File: config.mk
export PLATFORM = asap7
export DESIGN_NAME = vga_timing_gen
export DESIGN_NICKNAME = d
export VERILOG_FILES = /design/src/rtl/vga_timing_gen.sv
export SDC_FILE = /design/constraint.sdc
export NUM_CORES = 1
export LEC_CHECK = 0
export BUFFER_PORTS_ARGS = -buffer_cell BUFx2_ASAP7_75t_R
export CAP_MARGIN = 15
export CORE_MARGIN = 3
export CORE_UTILIZATION = 54
export CORNER = TC
export CTS_BUF_LIST = BUFx4_ASAP7_75t_R BUFx8_ASAP7_75t_R
export CTS_CLUSTER_DIAMETER = 10
export DETAILED_ROUTE_END_ITERATION = 10
export PLACE_DENSITY = 0.9
export RECOVER_POWER = 25
export SETUP_SLACK_MARGIN = 15.0
export SLEW_MARGIN = 0
export SYNTH_ARGS = -nofsm -noshare
export SYNTH_HDL_FRONTEND = slang
export SYNTH_SLANG_ARGS = --single-unit
File: constraint.sdc
# times in ps, capacitances in fF
create_clock -name clk -period 610 [get_ports clk]
set_input_delay 91.5 -clock clk [delete_from_list [all_inputs] [get_ports clk]]
set_output_delay 91.5 -clock clk [all_outputs]
set_load 3 [all_outputs]
File: src/rtl/vga_timing_gen.sv
// Raster timing generator: current/next pixel counters plus registered
// sync, active-video and line/frame strobes aligned with pixel_x/pixel_y.
module vga_timing_gen #(
    parameter int   H_ACTIVE  = 1280,
    parameter int   H_FP      = 72,
    parameter int   H_SYNC    = 128,
    parameter int   H_BP      = 200,
    parameter int   V_ACTIVE  = 800,
    parameter int   V_FP      = 3,
    parameter int   V_SYNC    = 6,
    parameter int   V_BP      = 22,
    parameter logic HSYNC_POL = 1'b0,
    parameter logic VSYNC_POL = 1'b1
) (
    input  logic        clk,
    input  logic        rst,
    input  logic        pix_ce,
    output logic [10:0] pixel_x,
    output logic [9:0]  pixel_y,
    output logic [10:0] next_pixel_x,
    output logic [9:0]  next_pixel_y,
    output logic        hsync,
    output logic        vsync,
    output logic        video_active,
    output logic        line_start,
    output logic        frame_start
);

    localparam logic [10:0] H_LAST   = 11'(H_ACTIVE + H_FP + H_SYNC + H_BP - 1);
    localparam logic [9:0]  V_LAST   = 10'(V_ACTIVE + V_FP + V_SYNC + V_BP - 1);
    localparam logic [10:0] HS_FIRST = 11'(H_ACTIVE + H_FP);
    localparam logic [10:0] HS_LAST  = 11'(H_ACTIVE + H_FP + H_SYNC - 1);
    localparam logic [9:0]  VS_FIRST = 10'(V_ACTIVE + V_FP);
    localparam logic [9:0]  VS_LAST  = 10'(V_ACTIVE + V_FP + V_SYNC - 1);
    localparam logic [10:0] H_ACT    = 11'(H_ACTIVE);
    localparam logic [9:0]  V_ACT    = 10'(V_ACTIVE);

    logic [10:0] pixel_x_q, pixel_x_d, next_x_q, next_x_d;
    logic [9:0]  pixel_y_q, pixel_y_d, next_y_q, next_y_d;
    logic        hsync_q, hsync_d, vsync_q, vsync_d;
    logic        active_q, active_d, line_q, line_d, frame_q, frame_d;

    // Advance the raster on pix_ce; flags are decoded from the coordinate
    // about to be loaded into pixel_*, so they land on the same edge.
    always_comb begin
        pixel_x_d = pixel_x_q;
        pixel_y_d = pixel_y_q;
        next_x_d  = next_x_q;
        next_y_d  = next_y_q;
        hsync_d   = hsync_q;
        vsync_d   = vsync_q;
        active_d  = active_q;
        line_d    = line_q;
        frame_d   = frame_q;
        if (pix_ce) begin
            pixel_x_d = next_x_q;
            pixel_y_d = next_y_q;
            if (next_x_q == H_LAST) begin
                next_x_d = 11'd0;
                next_y_d = (next_y_q == V_LAST) ? 10'd0 : next_y_q + 10'd1;
            end else begin
                next_x_d = next_x_q + 11'd1;
            end
            hsync_d  = (next_x_q >= HS_FIRST && next_x_q <= HS_LAST) ? HSYNC_POL : ~HSYNC_POL;
            vsync_d  = (next_y_q >= VS_FIRST && next_y_q <= VS_LAST) ? VSYNC_POL : ~VSYNC_POL;
            active_d = (next_x_q < H_ACT) && (next_y_q < V_ACT);
            line_d   = (next_x_q == 11'd0);
            frame_d  = (next_x_q == 11'd0) && (next_y_q == 10'd0);
        end
    end

    // State registers; reset parks the raster at (0,0) with both strobes up.
    always_ff @(posedge clk or posedge rst) begin
        if (rst) begin
            pixel_x_q <= 11'd0;
            pixel_y_q <= 10'd0;
            next_x_q  <= 11'd1;
            next_y_q  <= 10'd0;
            hsync_q   <= ~HSYNC_POL;
            vsync_q   <= ~VSYNC_POL;
            active_q  <= 1'b1;
            line_q    <= 1'b1;
            frame_q   <= 1'b1;
        end else begin
            pixel_x_q <= pixel_x_d;
            pixel_y_q <= pixel_y_d;
            next_x_q  <= next_x_d;
            next_y_q  <= next_y_d;
            hsync_q   <= hsync_d;
            vsync_q   <= vsync_d;
            active_q  <= active_d;
            line_q    <= line_d;
            frame_q   <= frame_d;
        end
    end

    assign pixel_x      = pixel_x_q;
    assign pixel_y      = pixel_y_q;
    assign next_pixel_x = next_x_q;
    assign next_pixel_y = next_y_q;
    assign hsync        = hsync_q;
    assign vsync        = vsync_q;
    assign video_active = active_q;
    assign line_start   = line_q;
    assign frame_start  = frame_q;

endmodule

==> results of run 1 <==
-- sequential cells by signal, indices dropped and copies added (netlist names) --
register      cells
vsync             1
hsync             1
pixel_y          10
next_pixel_y     10
next_pixel_x     11
line_start        1
frame_start       1
video_active      1
pixel_x          11
-- worst paths after layout --
| kind | slack [ps] | from | endpoint | depth (start not counted) |
|---|---|---|---|---|
| max | 302 | next_pixel_x[8] | next_pixel_x[8] | 2 |
| min | 56 | vsync | vsync | 1 |
| max reg2reg | 312 | next_pixel_x[9] | next_pixel_y[9] | 4 |
| min reg2reg | 56 | vsync | vsync | 1 |
| max in group asynchronous | 325 | rst | next_pixel_x[0] | 2 |
| min in group asynchronous | 132 | rst | pixel_x[0] | 2 |
-- cell usage in the layout, fill, tap and decap left out, types with 7 or more instances in the layout --
master        n
BUFx2        49
DFFASRHQNx1  47
INVx1        49
NAND2x1      25
OA21x2       24
OAI21x1       9
OR3x1         7
OR4x1         7
TIEHIx1      47
XNOR2x2       7
-- final cells by class --
cell class	count	area [um^2]	area share
clock buffer	5	0.510	0.0120
clock inverter	3	0.233	0.00549
inverter	50	2.20	0.0519
multi-input combinational	137	14.3	0.337
sequential	47	17.8	0.420
tap	58	1.69	0.0398
tie	47	2.06	0.0484
timing repair buffer	50	3.66	0.0862
-- cell families after synthesis --
| family | count (synthesis) |
|---|---|
| and+or+nand+nor | 80 |
| buffers and inverters | 72 |
| AOI/OAI and AO/OA | 49 |
| DFF | 47 |
| xor gates and xnor gates | 8 |
| other | 1 |
-- synth_stat cells (all sizes together) --
library cell / n
AND2: 5
AND3: 9
AND4: 7
AO21: 6
AO32: 1
AOI21: 4
AOI211: 1
AOI22: 1
BUF: 22
DFFASRHQN: 47
INV: 50
NAND2: 25
NAND3: 1
NOR2: 4
OA21: 24
OA211: 2
OAI21: 9
OAI22: 1
OR2: 5
OR3: 7
OR4: 11
OR5: 6
TIEHI: 1
XNOR2: 8
-- stage by stage --
step | area (um^2) | power [uW] | hold slack (ps) | instances
global placement | 41.7 | 259 | 57.8 | 389
finish | 42.5 | 305 | 56.5 | 397
CTS | 42.5 | 307 | 57.2 | 397
global route | 42.5 | 318 | 58.7 | 397
detailed placement | 41.7 | 261 | 57.6 | 389
floorplan | 38.8 | 232 | 54.0 | 303
-- critical path: stages, from the launching register on --
cell and delay (ps):
DFFASRHQNx1 93, INVx1 33, BUFx2 32
-- power by group through the flow --
stage	sequential, uW	combinational [uW]	clock (uW)
final	141	117	47.4
after detailed placement	143	118	0
after global routing	143	124	50.9
after CTS	140	119	48.0
after global placement	142	117	0
after floorplan	125	108	0
-- routing by layer --
layer	share of wire	wire [um]
M2	0.38	286
M3	0.46	350
M4	0.14	106
M5	0.025	19
M6	0	0
M7	0	0
==> out/results.ini, run 1 <==
[synthesis]
synth_area_um2=36.8
ys_ff_latch=47
synthDistinctLibCells=35
synth_xor_area_frac=0.0352
syn_inst=257
synth_compound_area_frac=0.144
synth_comb_area_leader=simple AND/OR/NAND/NOR gates
synth_simple_gate_area_frac=0.209
synth_seq_area_share=0.484
syn_area_per_cell_um2=0.143
yosys-top-cells-area=DFFASRHQNx1, OA21x2, NAND2x1
synth_top_area_share=0.484
synth_warnings=1
synth.largest_area_cell=DFFASRHQNx1
synth_adder_area_share=0

[clock_network]
ctsLongestPathBuffers=2
clk_latency_ps=58
cts_root_buf=BUFx4
cts-resized-gates=0
numCtsBuffers=5
cts_hold_buf=0
cts.clk_slew.worst_paths_ps=27
htreeDepth=2
postCtsSetupBuffers=0
cts_tree=done
clock-sinks=47

[placed_design]
dpl_worst_slack_ps=286
port_buffers=49
post-dp-hpwl_um=597
gp_congestion=0.497

[grt]
grt_pass1_vias=2259
gr-usage-m3=0.0840
gr-total-overflow=0
grt_max_degree=48
grt_usage=0.0449
grt_pass1_wl_um=1210
use_m2=0.100
m4_usage=0.0254
grt.busiest_layer=M2

[power]
clkPwrFrac=0.156
combPwrFrac=0.382
netSwitchingPower_uw=123
power.density_nw_per_um2=7180
p_int_uw=182
ir_drop_mv=2.18
power.leakage_uw=0.0309
swShare=0.404
sequentialPowerShare=0.462

[sta]
slew-limit-headroom=-0.296
finalWorstSetupSlack_ps=302
rsz0062_at_grt=no
setup_violations=0
finalHoldViolCount=0
fmax_mhz=3250
timing.final.crit_period_ps=308
finalClockSkew_ps=3.90
min_period_over_period=0.505
fin_tns_setup_ps=0
finalMaxSlewViolations=48
worst_pin_slew_ps=415

[critical_path]
required_ps=519
worst_ep_arrival_time_ps=216
worstSetupPathType=flip-flop to primary output
cp-start-kind=flip-flop
end_kind=primary output
critPathMaxFanout=8

[hold_path]
hold_path.class=flip-flop to flip-flop

[status]
failed_checks=max-slew violations
status=complete, but fails checks

[job]
cap_violations=0

[routing]
drt_iter0_drc=62
vias_per_cell=6.32
vias=2508
antenna_left=0
wl_per_cell_um=1.92
routed_wl_um=762
drc_errors=0
dr.pass1.iters=3

[final_layout]
fillers=352
area_growth_pct=15.3
drive_above_1_share=0.324
final_util=0.661
nets=341
antenna_cells=0

[floorplan]
rows=29
fp.dieW_um=14.3
core-area_um2=64.3
pin_count=50
initial_core_util=0.573
dieArea_um2=203
die_h_um=14.3

Power figures use the tool's default switching activity.
==> run 2: changes to the inputs <==
--- a/config.mk
+++ b/config.mk
@@ -8,12 +8,12 @@
 export BUFFER_PORTS_ARGS = -buffer_cell BUFx2_ASAP7_75t_R
 export CAP_MARGIN = 15
 export CORE_MARGIN = 3
-export CORE_UTILIZATION = 54
+export CORE_UTILIZATION = 52
 export CORNER = TC
 export CTS_BUF_LIST = BUFx4_ASAP7_75t_R BUFx8_ASAP7_75t_R
 export CTS_CLUSTER_DIAMETER = 10
 export DETAILED_ROUTE_END_ITERATION = 10
-export PLACE_DENSITY = 0.9
+export PLACE_DENSITY = 0.91
 export RECOVER_POWER = 25
 export SETUP_SLACK_MARGIN = 15.0
 export SLEW_MARGIN = 0
==> constraint.sdc (replaced) <==
# times in ps, capacitances in fF
create_clock -name clk -period 270 [get_ports clk]
set_input_delay 40.5 -clock clk [delete_from_list [all_inputs] [get_ports clk]]
set_output_delay 40.5 -clock clk [all_outputs]
set_load 3 [all_outputs]
==> out/results.ini, run 2 (synthesis gave the netlist of run 1 again) <==
[status]
status=finished clean  ; was complete, but fails checks

[critical_path]
critPathMaxStageDelay_ps=63  ; was 93 ps
worst_ep_arrival_time_ps=305  ; was 216 ps
end_kind=flip-flop  ; was primary output
timing.rr.end=next_pixel_y[9]  ; unchanged
cp_cell_sequence=OR4x1 > OR4x2 > BUFx6f > OAI21x1 > AND3x2  ; was INVx1 > BUFx2
worstSetupPathType=flip-flop to flip-flop  ; was flip-flop to primary output
critPathTopFamily=simple AND/OR/NAND/NOR gates  ; was flip-flops
reg2reg_from=next_pixel_x[3]  ; was next_pixel_x[9]
required_ps=311  ; was 519 ps
cp_slowest_cell=DFFASRHQNx1  ; unchanged
rr_worst_depth=5  ; was 4
critPathMaxFanout=7  ; was 8
crit_buf_inv=1  ; was 2
cp-start-kind=flip-flop  ; unchanged
r2r_slack_ps=6  ; was 312 ps

[sta]
finalMaxSlewViolations=0  ; was 48
fin_tns_setup_ps=0  ; unchanged
rsz0062_at_grt=yes  ; was no
hold_slack_ps=30.6  ; was 56.5 ps
setup_violations=0  ; unchanged
slew-limit-headroom=0.106  ; was -0.296
min_period_over_period=0.980
finalHoldViolCount=0  ; unchanged
fmax_mhz=3780
worst_pin_slew_ps=286  ; was 415 ps
finalClockSkew_ps=3.98  ; was 3.90 ps
timing.final.crit_period_ps=264

[hold_path]
hold_path_end=hsync  ; was vsync
hold_path.class=primary input to flip-flop  ; was flip-flop to flip-flop
hold_depth=3  ; was 1
min_from=pix_ce  ; was vsync

[routing]
wl_per_cell_um=1.88  ; was 1.92 um
routed_wl_um=795  ; was 762 um
vias_per_cell=6.17  ; was 6.32
dr.pass1.iters=4  ; was 3
vias=2616  ; was 2508
antenna_left=0  ; unchanged
drc_errors=0  ; unchanged
drt_iter0_drc=64  ; was 62

[job]
cap_violations=0  ; unchanged

[floorplan]
pin_count=50  ; unchanged
initial_core_util=0.543  ; was 0.573
dieArea_um2=208  ; was 203 um^2
core-area_um2=67.8  ; was 64.3 um^2
rows=30  ; was 29
fp.dieW_um=14.4  ; was 14.3 um
die_h_um=14.4  ; was 14.3 um

[final_layout]
drive_above_1_share=0.374  ; was 0.324
final_util=0.662  ; was 0.661
antenna_cells=0  ; unchanged
final_common_cell=BUFx2
fin_area_um2=44.9  ; was 42.5 um^2
layout_common_cells=BUFx2, INVx1, DFFASRHQNx1, TIEHIx1  ; was INVx1, BUFx2, DFFASRHQNx1, TIEHIx1, NAND2x1
area_growth_pct=21.9  ; was 15.3%
nets=368  ; was 341

[clock_network]
numCtsBuffers=5  ; unchanged
cts_root_buf=BUFx4  ; unchanged
htreeDepth=2  ; unchanged
ctsLongestPathBuffers=2  ; unchanged
clock-sinks=47  ; unchanged
cts_tree=done  ; unchanged
cts.clk_slew.worst_paths_ps=25  ; was 27 ps
clk_latency_ps=58  ; about the same

[grt]
grt_pass1_wl_um=1240  ; was 1210 um
grt_max_degree=39  ; was 48
gr-total-overflow=0  ; unchanged
grt_usage=0.0461  ; was 0.0449
grt_pass1_vias=2449  ; was 2259

[power]
ir_drop_mv=3.97  ; was 2.18 mV
power.leakage_uw=0.0351  ; was 0.0309 uW
power.density_nw_per_um2=16100  ; was 7180 nW/um^2
total_power_uw=722  ; was 305 uW

[placed_design]
port_buffers=49  ; unchanged
gp_congestion=0.535  ; was 0.497
post-dp-hpwl_um=628  ; was 597 um
place_area_um2=43.9  ; was 41.7 um^2

run 2: cell types whose count changed in the layout (fill, tap and decap cells not counted), sizes merged:
cell	change
BUF	+28
INV	-3
run 2: worst max-delay path by stage:
stage	endpoint	startpoint	cells after the start
2_1_floorplan	next_pixel_y[5]	next_pixel_x[0]	5
6_report	next_pixel_y[9]	next_pixel_x[3]	5
4_1_cts	next_pixel_y[5]	next_pixel_x[3]	5
5_1_grt	next_pixel_y[9]	next_pixel_x[3]	5
3_3_place_gp	next_pixel_y[5]	next_pixel_x[3]	5
3_5_place_dp	next_pixel_y[5]	next_pixel_x[2]	5
run 2: cell type report:
type	instances	area, um^2
flip-flops and latches	47	17.8
inverters	50	2.22
well taps	60	1.75
clock buffers	6	0.612
fillers	370	22.9
repair buffers	77	6.12
tie cells	47	2.06
multi-input cells	137	14.3
run 2: timing repair:
action / 4_1_cts / 5_1_grt
resized for setup: 0 / 1
hold buffers: 0 / 0
endpoints found under the setup margin: 5 / 8
setup buffers: 3 / 1
pin swaps: 2 / 1
run 2: per-layer routing:
metal  GRT usage  wire length, um
M2        0.0897              269
M3        0.0959              398
M4        0.0261              104
M5        0.0120               23
M6             0                0
M7             0                0
run 2: power breakdown:
| group | total, uW | switching [uW] | internal, uW |
|---|---|---|---|
| clock network | 100 | 59.7 | 40.4 |
| logic | 353 | 195 | 158 |
| registers | 269 | 22.6 | 247 |
| total | 722 | 277 | 445 |
run 2: tightest hold or removal path, cell delays in order:
cell	delay (ps)
BUFx2	21
INVx1	27
AOI22x1	14
run 2: per-stage QoR:
stage,cells,worst slack [ps]
finish,424,5.51
global placement,414,9.12
CTS,423,9.76
floorplan,303,6.74
global route,424,0.189
detailed placement,414,5.50
==> run 3: changes to the inputs <==
--- a/config.mk
+++ b/config.mk
@@ -13,7 +13,7 @@
 export CTS_BUF_LIST = BUFx4_ASAP7_75t_R BUFx8_ASAP7_75t_R
 export CTS_CLUSTER_DIAMETER = 10
 export DETAILED_ROUTE_END_ITERATION = 10
-export PLACE_DENSITY = 0.91
+export PLACE_DENSITY_LB_ADDON = 0.12
 export RECOVER_POWER = 25
 export SETUP_SLACK_MARGIN = 15.0
 export SLEW_MARGIN = 0
==> out/results.ini, run 3 (synthesis gave the netlist of run 1 again) <==
[status]
status=finished clean  ; unchanged

[grt]
grt_pass1_vias=2426  ; was 2449
gr-total-overflow=0  ; unchanged
grt_max_degree=30  ; was 39
grt_usage=0.0442  ; was 0.0461
grt_pass1_wl_um=1210  ; was 1240 um

[clock_network]
cts_root_buf=BUFx4  ; unchanged
numCtsBuffers=5  ; unchanged
cts_tree=done  ; unchanged
htreeDepth=2  ; unchanged
clock-sinks=47  ; unchanged
cts.clk_slew.worst_paths_ps=27  ; was 25 ps
clk_latency_ps=58  ; about the same
ctsLongestPathBuffers=2  ; unchanged

[final_layout]
antenna_cells=0  ; unchanged
area_growth_pct=22.9  ; was 21.9%
drive_above_1_share=0.381  ; was 0.374
nets=372  ; was 368
final_common_cell=BUFx2  ; unchanged
layout_common_cells=BUFx2, INVx1, DFFASRHQNx1, TIEHIx1, BUFx3  ; was BUFx2, INVx1, DFFASRHQNx1, TIEHIx1

[routing]
dr_wl_m3_um=340  ; was 398 um
vias=2592  ; was 2616
wirelength_m2_um=285  ; was 269 um
drt_iter0_drc=61  ; was 64
routed_wl_um=751  ; was 795 um
drc_errors=0  ; unchanged
dr.pass1.iters=2  ; was 4
wl_per_cell_um=1.75  ; was 1.88 um
antenna_left=0  ; unchanged
vias_per_cell=6.03  ; was 6.17
m4_length_um=98  ; was 104 um

[sta]
worst_pin_slew_ps=171  ; was 286 ps
timing.final.crit_period_ps=255  ; was 264 ps
slew-limit-headroom=0.466  ; was 0.106
finalMaxSlewViolations=0  ; unchanged
fin_tns_setup_ps=0  ; unchanged
setup_violations=0  ; unchanged
finalHoldViolCount=0  ; unchanged
rsz0062_at_grt=yes  ; unchanged
min_period_over_period=0.946  ; was 0.980
finalClockSkew_ps=3.39  ; was 3.98 ps
fmax_mhz=3920  ; was 3780 MHz

[critical_path]
end_kind=flip-flop  ; unchanged
critPathMaxFanout=4  ; was 7
cp-start-kind=flip-flop  ; unchanged
critPathTopFamily=simple AND/OR/NAND/NOR gates  ; unchanged
crit_top_cell=OR4x1
required_ps=326  ; was 311 ps
worst_ep_arrival_time_ps=311  ; was 305 ps
critPathMaxStageDelay_ps=64  ; was 63 ps
cp_slowest_cell=DFFASRHQNx1  ; unchanged
cp_cell_sequence=OR4x1 > BUFx3 > OR5x1 > OR4x1 > AND3x1  ; was OR4x1 > OR4x2 > BUFx6f > OAI21x1 > AND3x2
crit_buf_inv=1  ; unchanged
worstSetupPathType=flip-flop to flip-flop  ; unchanged

[floorplan]
dieArea_um2=208  ; unchanged
rows=30  ; unchanged
die_h_um=14.4  ; unchanged
fp.dieW_um=14.4  ; unchanged
core-area_um2=67.8  ; unchanged
initial_core_util=0.543  ; unchanged
pin_count=50  ; unchanged

[power]
power.density_nw_per_um2=16100  ; about the same
total_power_uw=728  ; was 722 uW
ir_drop_mv=3.85  ; was 3.97 mV
power.leakage_uw=0.0358  ; was 0.0351 uW

[placed_design]
port_buffers=49  ; unchanged
post-dp-hpwl_um=590  ; was 628 um
gp_congestion=0.542  ; was 0.535

[hold_path]
hold_path.class=primary input to flip-flop  ; unchanged

[job]
cap_violations=0  ; unchanged

run 3: changes by cell type in the layout (fill, tap and decap cells not counted), sizes merged:
cell	delta
BUF	+3
INV	+3
run 3: where the power goes:
group,internal [uW],switching (uW),leakage (uW)
clock,38.6,69.1,0.000853
combinational,159,191,0.0262
sequential,246,23.9,0.00868
run 3: what timing repair did:
action / 4_1_cts / 5_1_grt
setup buffers: 5 / 1
resized for setup: 0 / 2
hold buffers: 1 / 0
endpoints found under the setup margin: 2 / 8
endpoints found under the hold margin: 13 / 0
pin swaps: 3 / 5
run 3: stage by stage:
step	worst slack (ps)	hold slack, ps	util	cell area, um^2	instances
6_report	14.7	28.3	0.668	45.3	430
5_1_grt	10.2	28.3	0.668	45.3	430
4_1_cts	11.1	11.8	0.666	45.1	429
3_5_place_dp	11.6	56.3	0.647	43.9	415
3_3_place_gp	13.1	57.8	0.647	43.9	415
2_1_floorplan	6.74	54.0	-	38.9	303
run 3: final cells by class:
type | instances | area, um^2
Inverter | 50 | 2.20
Fill cell | 409 | 22.5
Clock buffer | 5 | 0.510
Tap cell | 60 | 1.75
Tie cell | 47 | 2.06
Multi-Input combinational cell | 137 | 14.3
Timing Repair Buffer | 81 | 6.40
Sequential cell | 47 | 17.8
Clock inverter | 3 | 0.233
run 3: metal layers:
metal / vias to the layer above / share of wire / global-route usage
M2: 1414 / 0.38 / 0.0964
M1: 1000 / - / -
M4: 25 / 0.13 / 0.0274
M7: - / 0 / 0
M5: 0 / 0.035 / 0.0128
M6: 0 / 0 / 0
M3: 153 / 0.45 / 0.0802
run 3: worst register-to-register path, stage delays in order (launching register included):
cell and delay, ps:
DFFASRHQNx1 64, OR4x1 50, BUFx3 24, OR5x1 55
OR4x1 42, AND3x1 18
run 3: final timing paths:
| check | from | to | slack (ps) | cells past startpoint |
|---|---|---|---|---|
| max | next_pixel_x[3] | next_pixel_x[10] | 15 | 5 |
| min | pix_ce | hsync | 28 | 3 |
| max reg2reg | next_pixel_x[3] | next_pixel_x[10] | 15 | 5 |
| min reg2reg | hsync | hsync | 56 | 1 |
| max in group asynchronous | rst | pixel_y[6] | 103 | 4 |
| min in group asynchronous | rst | pixel_x[3] | 34 | 3 |
